$ cat src/rtl/pc_seq_pkg.sv
`default_nettype none
// ============================================================================
// Module      : pc_seq_pkg
// Description : Shared types and constants for the PC sequencer: FSM state
//               encoding, default reset/trap vectors and the fetch stride.
// Revision    : 1.0 - initial release
// ============================================================================
package pc_seq_pkg;

  typedef enum logic [1:0] {
    BOOT = 2'd0,
    RUN  = 2'd1,
    TRAP = 2'd2,
    HALT = 2'd3
  } state_t;

  localparam logic [31:0] DEFAULT_RESET_PC = 32'h0000_0000;
  localparam logic [31:0] DEFAULT_TRAP_PC  = 32'h0000_0180;
  localparam logic [31:0] PC_STEP          = 32'd4;

endpackage : pc_seq_pkg
`default_nettype wire

$ cat src/rtl/pc_seq_if.sv
`default_nettype none
// ============================================================================
// Module      : pc_seq_if
// Description : Bundle between the ID-stage control (hazard unit, branch
//               resolution) and the PC sequencer. Statistics signals exist
//               only when PC_SEQ_STATS_EN is defined.
// Revision    : 1.0 - initial release
// ============================================================================
interface pc_seq_if;

  logic        stall;
  logic        redirect;
  logic [31:0] redirect_pc;
  logic        halt;
  logic [31:0] pc;
  logic        fetch_valid;
  logic        if_id_write;
  logic        if_id_flush;
  logic        trap;
  logic        halted;
`ifdef PC_SEQ_STATS_EN
  logic [31:0] stat_cycles;
  logic [31:0] stat_stalls;
  logic [31:0] stat_redirects;
`endif

  // ID-stage side: presents hazard/branch decisions, consumes fetch control
  modport master (
    output stall, redirect, redirect_pc, halt,
    input  pc, fetch_valid, if_id_write, if_id_flush, trap, halted
`ifdef PC_SEQ_STATS_EN
    , input stat_cycles, stat_stalls, stat_redirects
`endif
  );

  // Sequencer side
  modport slave (
    input  stall, redirect, redirect_pc, halt,
    output pc, fetch_valid, if_id_write, if_id_flush, trap, halted
`ifdef PC_SEQ_STATS_EN
    , output stat_cycles, stat_stalls, stat_redirects
`endif
  );

endinterface : pc_seq_if
`default_nettype wire

$ cat src/rtl/pc_seq_stats.sv
`default_nettype none
// ============================================================================
// Module      : pc_seq_stats
// Description : Free-running wrap-around event counters for the sequencer:
//               RUN cycles, stalled RUN cycles and accepted redirects.
// Revision    : 1.0 - initial release
// ============================================================================
module pc_seq_stats (
  input  wire logic        clk,
  input  wire logic        rst_n,
  input  wire logic        i_run_cycle,
  input  wire logic        i_stall_event,
  input  wire logic        i_redirect_event,
  output logic [31:0]      o_stat_cycles,
  output logic [31:0]      o_stat_stalls,
  output logic [31:0]      o_stat_redirects
);

  logic [31:0] r_cycles;
  logic [31:0] r_stalls;
  logic [31:0] r_redirects;

  // Count events; HALT freezes counters because no event strobe fires there
  always_ff @(posedge clk) begin
    if (!rst_n) begin
      r_cycles    <= 32'd0;
      r_stalls    <= 32'd0;
      r_redirects <= 32'd0;
    end else begin
      if (i_run_cycle)      r_cycles    <= r_cycles + 32'd1;
      if (i_stall_event)    r_stalls    <= r_stalls + 32'd1;
      if (i_redirect_event) r_redirects <= r_redirects + 32'd1;
    end
  end

  assign o_stat_cycles    = r_cycles;
  assign o_stat_stalls    = r_stalls;
  assign o_stat_redirects = r_redirects;

endmodule : pc_seq_stats
`default_nettype wire

$ cat src/rtl/pc_sequencer.sv
`default_nettype none
// ============================================================================
// Module      : pc_sequencer
// Description : Program-counter owner for the pipelined MIPS core. Chooses
//               sequential advance, hazard hold, branch/jump redirect, trap on
//               misaligned target, or halt, and drives IF/ID control.
//               Optional statistics counters: define PC_SEQ_STATS_EN.
// Revision    : 1.0 - initial release
// ============================================================================
module pc_sequencer
  import pc_seq_pkg::*;
#(
  parameter logic [31:0] RESET_PC = DEFAULT_RESET_PC,
  parameter logic [31:0] TRAP_PC  = DEFAULT_TRAP_PC
) (
  input  wire logic clk,
  input  wire logic rst_n,
  pc_seq_if.slave   bus
);

  state_t      r_state;
  state_t      w_state_nxt;
  logic [31:0] r_pc;
  logic [31:0] w_pc_nxt;
  logic        w_fetch_valid;
  logic        w_if_id_write;
  logic        w_if_id_flush;
  logic        w_trap;
  logic        w_halted;

  // State and PC registers; reset overrides every input
  always_ff @(posedge clk) begin
    if (!rst_n) begin
      r_state <= BOOT;
      r_pc    <= RESET_PC;
    end else begin
      r_state <= w_state_nxt;
      r_pc    <= w_pc_nxt;
    end
  end

  // Next-state, next-PC and IF/ID control decode
  always_comb begin
    w_state_nxt   = r_state;
    w_pc_nxt      = r_pc;
    w_fetch_valid = 1'b0;
    w_if_id_write = 1'b1;
    w_if_id_flush = 1'b1;
    w_trap        = 1'b0;
    w_halted      = 1'b0;

    case (r_state)
      BOOT: begin
        w_state_nxt = RUN;
      end
      RUN: begin
        w_fetch_valid = 1'b1;
        w_if_id_write = !bus.stall;
        w_if_id_flush = 1'b0;
        if (bus.halt) begin
          w_state_nxt   = HALT;
          w_if_id_flush = 1'b1;
        end else if (bus.stall) begin
          // Branch is re-presented by the hazard unit once the stall clears
          w_pc_nxt = r_pc;
        end else if (bus.redirect) begin
          w_if_id_flush = 1'b1;
          if (bus.redirect_pc[1:0] == 2'b00) begin
            w_pc_nxt = bus.redirect_pc;
          end else begin
            w_pc_nxt    = TRAP_PC;
            w_state_nxt = TRAP;
          end
        end else begin
          w_pc_nxt = r_pc + PC_STEP;
        end
      end
      TRAP: begin
        w_trap      = 1'b1;
        w_state_nxt = RUN;
      end
      HALT: begin
        w_if_id_write = 1'b0;
        w_if_id_flush = 1'b0;
        w_halted      = 1'b1;
      end
      default: begin
        w_state_nxt = BOOT;
      end
    endcase

    // While reset is asserted the outputs already look like BOOT
    if (!rst_n) begin
      w_fetch_valid = 1'b0;
      w_if_id_write = 1'b1;
      w_if_id_flush = 1'b1;
      w_trap        = 1'b0;
      w_halted      = 1'b0;
    end
  end

  assign bus.pc          = r_pc;
  assign bus.fetch_valid = w_fetch_valid;
  assign bus.if_id_write = w_if_id_write;
  assign bus.if_id_flush = w_if_id_flush;
  assign bus.trap        = w_trap;
  assign bus.halted      = w_halted;

`ifdef PC_SEQ_STATS_EN
  logic w_run_cycle;
  logic w_stall_event;
  logic w_redirect_event;

  // Event strobes mirror the RUN priority chain: halt beats stall beats redirect
  always_comb begin
    w_run_cycle      = (r_state == RUN);
    w_stall_event    = w_run_cycle && bus.stall && !bus.halt;
    w_redirect_event = w_run_cycle && bus.redirect && !bus.stall && !bus.halt;
  end

  pc_seq_stats u_stats (
    .clk              (clk),
    .rst_n            (rst_n),
    .i_run_cycle      (w_run_cycle),
    .i_stall_event    (w_stall_event),
    .i_redirect_event (w_redirect_event),
    .o_stat_cycles    (bus.stat_cycles),
    .o_stat_stalls    (bus.stat_stalls),
    .o_stat_redirects (bus.stat_redirects)
  );
`endif

endmodule : pc_sequencer
`default_nettype wire
$ cat src/flat_wrapper.sv
// flat-port wrapper written by rule: the top's interface ports become plain ports
module pc_sequencer_flat import pc_seq_pkg::*;
#(
  parameter logic [31:0] RESET_PC = DEFAULT_RESET_PC,
  parameter logic [31:0] TRAP_PC  = DEFAULT_TRAP_PC
)
  (clk, rst_n, bus_stall, bus_redirect, bus_redirect_pc, bus_halt, bus_pc, bus_fetch_valid, bus_if_id_write, bus_if_id_flush, bus_trap, bus_halted);
  pc_seq_if bus_i ();
  input  wire logic clk;
  input  wire logic rst_n;
  input wire logic [$bits(bus_i.stall)-1:0] bus_stall;
  input wire logic [$bits(bus_i.redirect)-1:0] bus_redirect;
  input wire logic [$bits(bus_i.redirect_pc)-1:0] bus_redirect_pc;
  input wire logic [$bits(bus_i.halt)-1:0] bus_halt;
  output wire logic [$bits(bus_i.pc)-1:0] bus_pc;
  output wire logic [$bits(bus_i.fetch_valid)-1:0] bus_fetch_valid;
  output wire logic [$bits(bus_i.if_id_write)-1:0] bus_if_id_write;
  output wire logic [$bits(bus_i.if_id_flush)-1:0] bus_if_id_flush;
  output wire logic [$bits(bus_i.trap)-1:0] bus_trap;
  output wire logic [$bits(bus_i.halted)-1:0] bus_halted;
  assign bus_i.stall = bus_stall;
  assign bus_i.redirect = bus_redirect;
  assign bus_i.redirect_pc = bus_redirect_pc;
  assign bus_i.halt = bus_halt;
  assign bus_pc = bus_i.pc;
  assign bus_fetch_valid = bus_i.fetch_valid;
  assign bus_if_id_write = bus_i.if_id_write;
  assign bus_if_id_flush = bus_i.if_id_flush;
  assign bus_trap = bus_i.trap;
  assign bus_halted = bus_i.halted;
  pc_sequencer #(.RESET_PC(RESET_PC), .TRAP_PC(TRAP_PC)) u_core (.clk(clk), .rst_n(rst_n), .bus(bus_i));
endmodule
$ cat config.mk
export PLATFORM = ihp-sg13g2
export DESIGN_NAME = pc_sequencer_flat
export DESIGN_NICKNAME = d
export VERILOG_FILES = /design/src/rtl/pc_seq_pkg.sv /design/src/rtl/pc_seq_if.sv /design/src/rtl/pc_seq_stats.sv /design/src/rtl/pc_sequencer.sv /design/src/flat_wrapper.sv
export SDC_FILE = /design/constraint.sdc
export NUM_CORES = 1
export LEC_CHECK = 0
export BUFFER_PORTS_ARGS = -buffer_cell sg13g2_buf_2
export CELL_PAD_IN_SITES_DETAIL_PLACEMENT = 0
export CELL_PAD_IN_SITES_GLOBAL_PLACEMENT = 2
export CORE_UTILIZATION = 30
export DETAILED_ROUTE_END_ITERATION = 7
export PLACE_DENSITY_LB_ADDON = 0.25
export SYNTH_ARGS = -nofsm -noshare
export SYNTH_HDL_FRONTEND = slang
export SYNTH_SLANG_ARGS = --single-unit
$ cat constraint.sdc
create_clock -name clk -period 3.4 [get_ports clk]
set_clock_uncertainty 0.2 [all_clocks]
set_input_delay 0.17 -clock clk [delete_from_list [all_inputs] [get_ports clk]]
set_output_delay 0.17 -clock clk [all_outputs]
set_load 0.005 [all_outputs]
==> results by group <==
STA
  – Unrepaired setup endpoints after global routing: false
  – Relative slew margins: 80.7%
  – Max frequency: roughly 510 MHz
  – Max-fanout violation count: 0
  – Setup tns final: 0 ns
  – Final hold slack: 0.0223 ns
  – Pin slew with the least headroom to its limit: between 0.4 and 0.5 ns
  – Total of endpoints with negative setup slack in the final report: 0
  – Shortest clock period the worst path allows after layout: 1.95 ns
  – Max Slew Vio Count: 0
  – Final period utilization: 57.2%
  – Number of endpoints with negative hold slack in the final report: 0

Setup path
  – Category of the critical setup timing path: reg2reg
  – Critical Path End: u_core.bus.pc[30]
  – Depth of the most critical reg-to-reg path: 5
  – Critical path data required time: 3.29 ns
  – Kind of start point of the critical path: register
  – Worst R2R Setup Slack: ~1.5 ns
  – Max Fanout on Critical Path: 8
  – Origin of the worst setup path: u_core.bus.pc[2]
  – Worst path arrival time: around 1.8 ns
  – Type of destination of the critical path: register
  – R2r endpoint: u_core.bus.pc[30]
  – R2r startpoint: u_core.bus.pc[2]

Power
  – Share of power burned in the clock network: 24.2%
  – PwrDens: between 100 and 150 mW/mm^2
  – Total net switching power: around 0.14 mW
  – Leakage Power: 494 nW
  – Share of total power in sequential cells: between 60% and 70%
  – Combinational Power Share: 10.1%
  – Internal power: about 0.65 mW
  – Worst IR drop on VDD: 2.15 mV
  – Net switching share of the total power: 17.6%

Die
  – Die ar.: between 0.02 and 0.025 mm^2
  – Row cnt: 30
  – Tap Cells: 0
  – Count of boundary I/O pins: 74
  – Vertical die dimension: 150 um
  – Starting density of the core: between 30% and 40%
  – Core outline area: around 0.013 mm^2
  – X dimension of the die: 150 um

Synth
  – Yosys reg bits: 32
  – Yosys warning total: 1
  – Fraction of the mapped netlist area in simple logic gates: between 20 and 30%
  – Synthesized-area fraction occupied by ao, oa, aoi and oai cells: about 24%
  – Fraction of post-synthesis cell area in the top cell type by area: between 30% and 40%
  – Count of cell types in the netlist: 31
  – Xor/xnor cell area share of the yosys netlist: 0.365%
  – Mapped Cells: 288
  – Mux contribution to synthesized area: 0.456%
  – Largest area contributor in the netlist: dfrbpq_1
  – Cell area after technology mapping: 0.00398 mm^2
  – Top post-synthesis cells by area: dfrbpq_1 (39%), o21ai_1 (7.7%), a21oi_1 (5.5%), a22oi_1 (4.6%), nor2_1 (4.4%)
  – Post-synthesis area per instance: 13.8 um^2
  – Dominant combinational cell family by area after synthesis: simple AND/OR/NAND/NOR gates
  – Sequential element share of the synthesized area: between 30% and 40%

Global routing
  – First-pass GRT wire length: 17.4 mm
  – Total GRT Usage: 6.83%
  – Antenna violations before repair: 0
  – Pin count of the biggest net entering global routing: 9
  – GRT Residual Overflow: 0
  – Vias in the first global route: 2,679

Layout
  – Fillers: 871
  – Signed area change from the synthesized netlist to the final layout: 34.1%
  – Ant. Diodes: 0
  – Layout Nets: around 460
  – Share of layout cells above drive strength 1: 19.6%
  – Area occupied by registers: 0.00157 mm^2
  – Multi-input gate area in the final layout: 0.00219 mm^2

Routing
  – Detail Route Metal3 WL: around 5.1 mm
  – Number of vias per cell: 5.93
  – Residual DRC: 0
  – Total wirelength of the detailed-routed design: 11.0 mm
  – Detailed-routed wire length on Metal4: 156 um
  – Top metal layer carrying routed signals: Metal5
  – DR WL/cell: 26.1 um
  – Number of optimization iterations in the first detailed-route pass: 4
  – Routed length on Metal2: 5.74 mm
  – Vias: 2,509
  – Detailed router's first-iteration violation count: 199
  – Antenna Nets Post-Route: 0

Status
  – Outcome: completed

Worst hold path
  – Hold Path Class: in2reg
  – Hold path startpoint: rst_n

Clocking
  – Clock tree from TritonCTS: done
  – H-tree depth: 3
  – Maximum clock path buffer count: 2
  – Clock root buffer: buf_4
  – Post-cts sizing count: 0
  – Reg clk slew, reported paths: 0.04 ns
  – Total clock sinks: 32
  – Total CTS buffers: 9
  – Clk Latency, worst-skew pair: 0.23 ns

Placement
  – Quantity of I/O buffers inserted on ports: 71
  – Placer's final routability congestion estimate: 0.483
  – Post-detail-place hpwl: roughly 8.8 mm

Run
  – MaxCap Viol Count: 0
## cells in the final DEF, fill, tap and decap left out, types with 2 or more instances in the layout
cell type      synthesis  layout
nand3_1               17      17
dfrbpq_1              32      32
a221oi_1              10      10
inv_1                 12      12
a21o_1                 9       9
buf_2                  4      71
buf_4                  0       9
nand2b_1               5       5
nand2_1               23      23
nor2b_1                2       2
buf_1                 15      21
dlygate4sd3_1          0      21
nand4_1                8       8
and2_1                11      11
and3_1                 4       4
or2_1                  2       2
or4_1                  3       3
a22oi_1               17      17
tielo                  1       2
and4_1                 5       5
nor3_1                 9       9
nor4_1                 8       8
nor2_1                24      24
a21oi_1               24      24
tiehi                  1      32
or3_1                  2       2
o21ai_1               34      34
## synthesized netlist by cell type (all sizes together)
cell,number
nor4,9
nand3b,1
inv,12
o21ai,34
xor2,1
and4,5
a21o,9
buf,19
nand2,24
nor2b,2
nor2,24
nand4,8
and3,4
nand2b,5
nor3,10
tielo,1
a221oi,10
mux2,1
dfrbpq,32
tiehi,1
nand3,17
and2,11
or2,2
or4,3
a22oi,17
or3,2
a21oi,24
## worst min path at each step
stage | endpoint | slack (ns) | cells past startpoint
2_1_floorplan | u_core.bus.pc[30] | 0.08 | 2
3_3_place_gp | u_core.bus.pc[11] | 0.12 | 2
3_5_place_dp | u_core.r_state[1] | 0.12 | 2
4_1_cts | u_core.bus.pc[14] | 0.02 | 4
5_1_grt | u_core.bus.pc[17] | 0.02 | 3
6_report | u_core.bus.pc[17] | 0.02 | 3
## area by class of cell
class                           count  area share, %
Clock buffer                        9           2.45
Inverter                           12           1.22
Multi-Input combinational cell    223           41.0
Sequential cell                    32           29.4
Tie cell                           34           4.62
Timing Repair Buffer              113           21.3
## routing by layer
layer | vias up | global-route usage [%]
Metal4 | 2 | 0
Metal3 | 33 | 11.5
Metal2 | 1147 | 16.4
Metal1 | 1327 | -
Metal5 | - | 0
## flip-flops by register name, indices dropped and copies added, names as in the netlist
signal          cells
u_core.r_state      2
u_core.bus.pc      30
## kinds of logic after synthesis
kind of cell | count (synthesis)
other | 2
and+or+nand+nor | 127
AOI/OAI and AO/OA | 94
buffers and inverters | 31
muxes | 1
xor gates and xnor gates | 1
DFF | 32
## through the flow
stage                     utilization, %  total power, mW  area [um^2]  std cells  setup WS, ns
after global routing                41.0            0.821         5340        423          1.31
after detailed placement            37.4            0.589         4870        393          1.47
after floorplan                        -            0.556         4210        320          1.88
after CTS                           41.0            0.795         5340        423          1.45
final                               41.0            0.789         5340        423          1.45
after global placement              37.4            0.590         4870        393          1.53
## critical path, stage by stage (launching register included)
cell	delay (ns)
dfrbpq_1	0.26
nand4_1	0.45
or4_1	0.41
nor4_1	0.22
mux2_1	0.20
a21oi_1	0.07
## power groups by stage
stage	Sequential (mW)	Combinational, mW	Clock (mW)
2_1_floorplan	0.524	0.0327	0
3_3_place_gp	0.525	0.0653	0
3_5_place_dp	0.525	0.0648	0
4_1_cts	0.519	0.0797	0.197
5_1_grt	0.519	0.0884	0.214
6_report	0.519	0.0793	0.191
## repair_timing
item | in CTS | in global routing
setup buffers | 0 | 0
endpoints found under the hold margin | 21 | 0
hold buffers | 21 | 0
No activity file was read; power rests on OpenSTA's default activity.
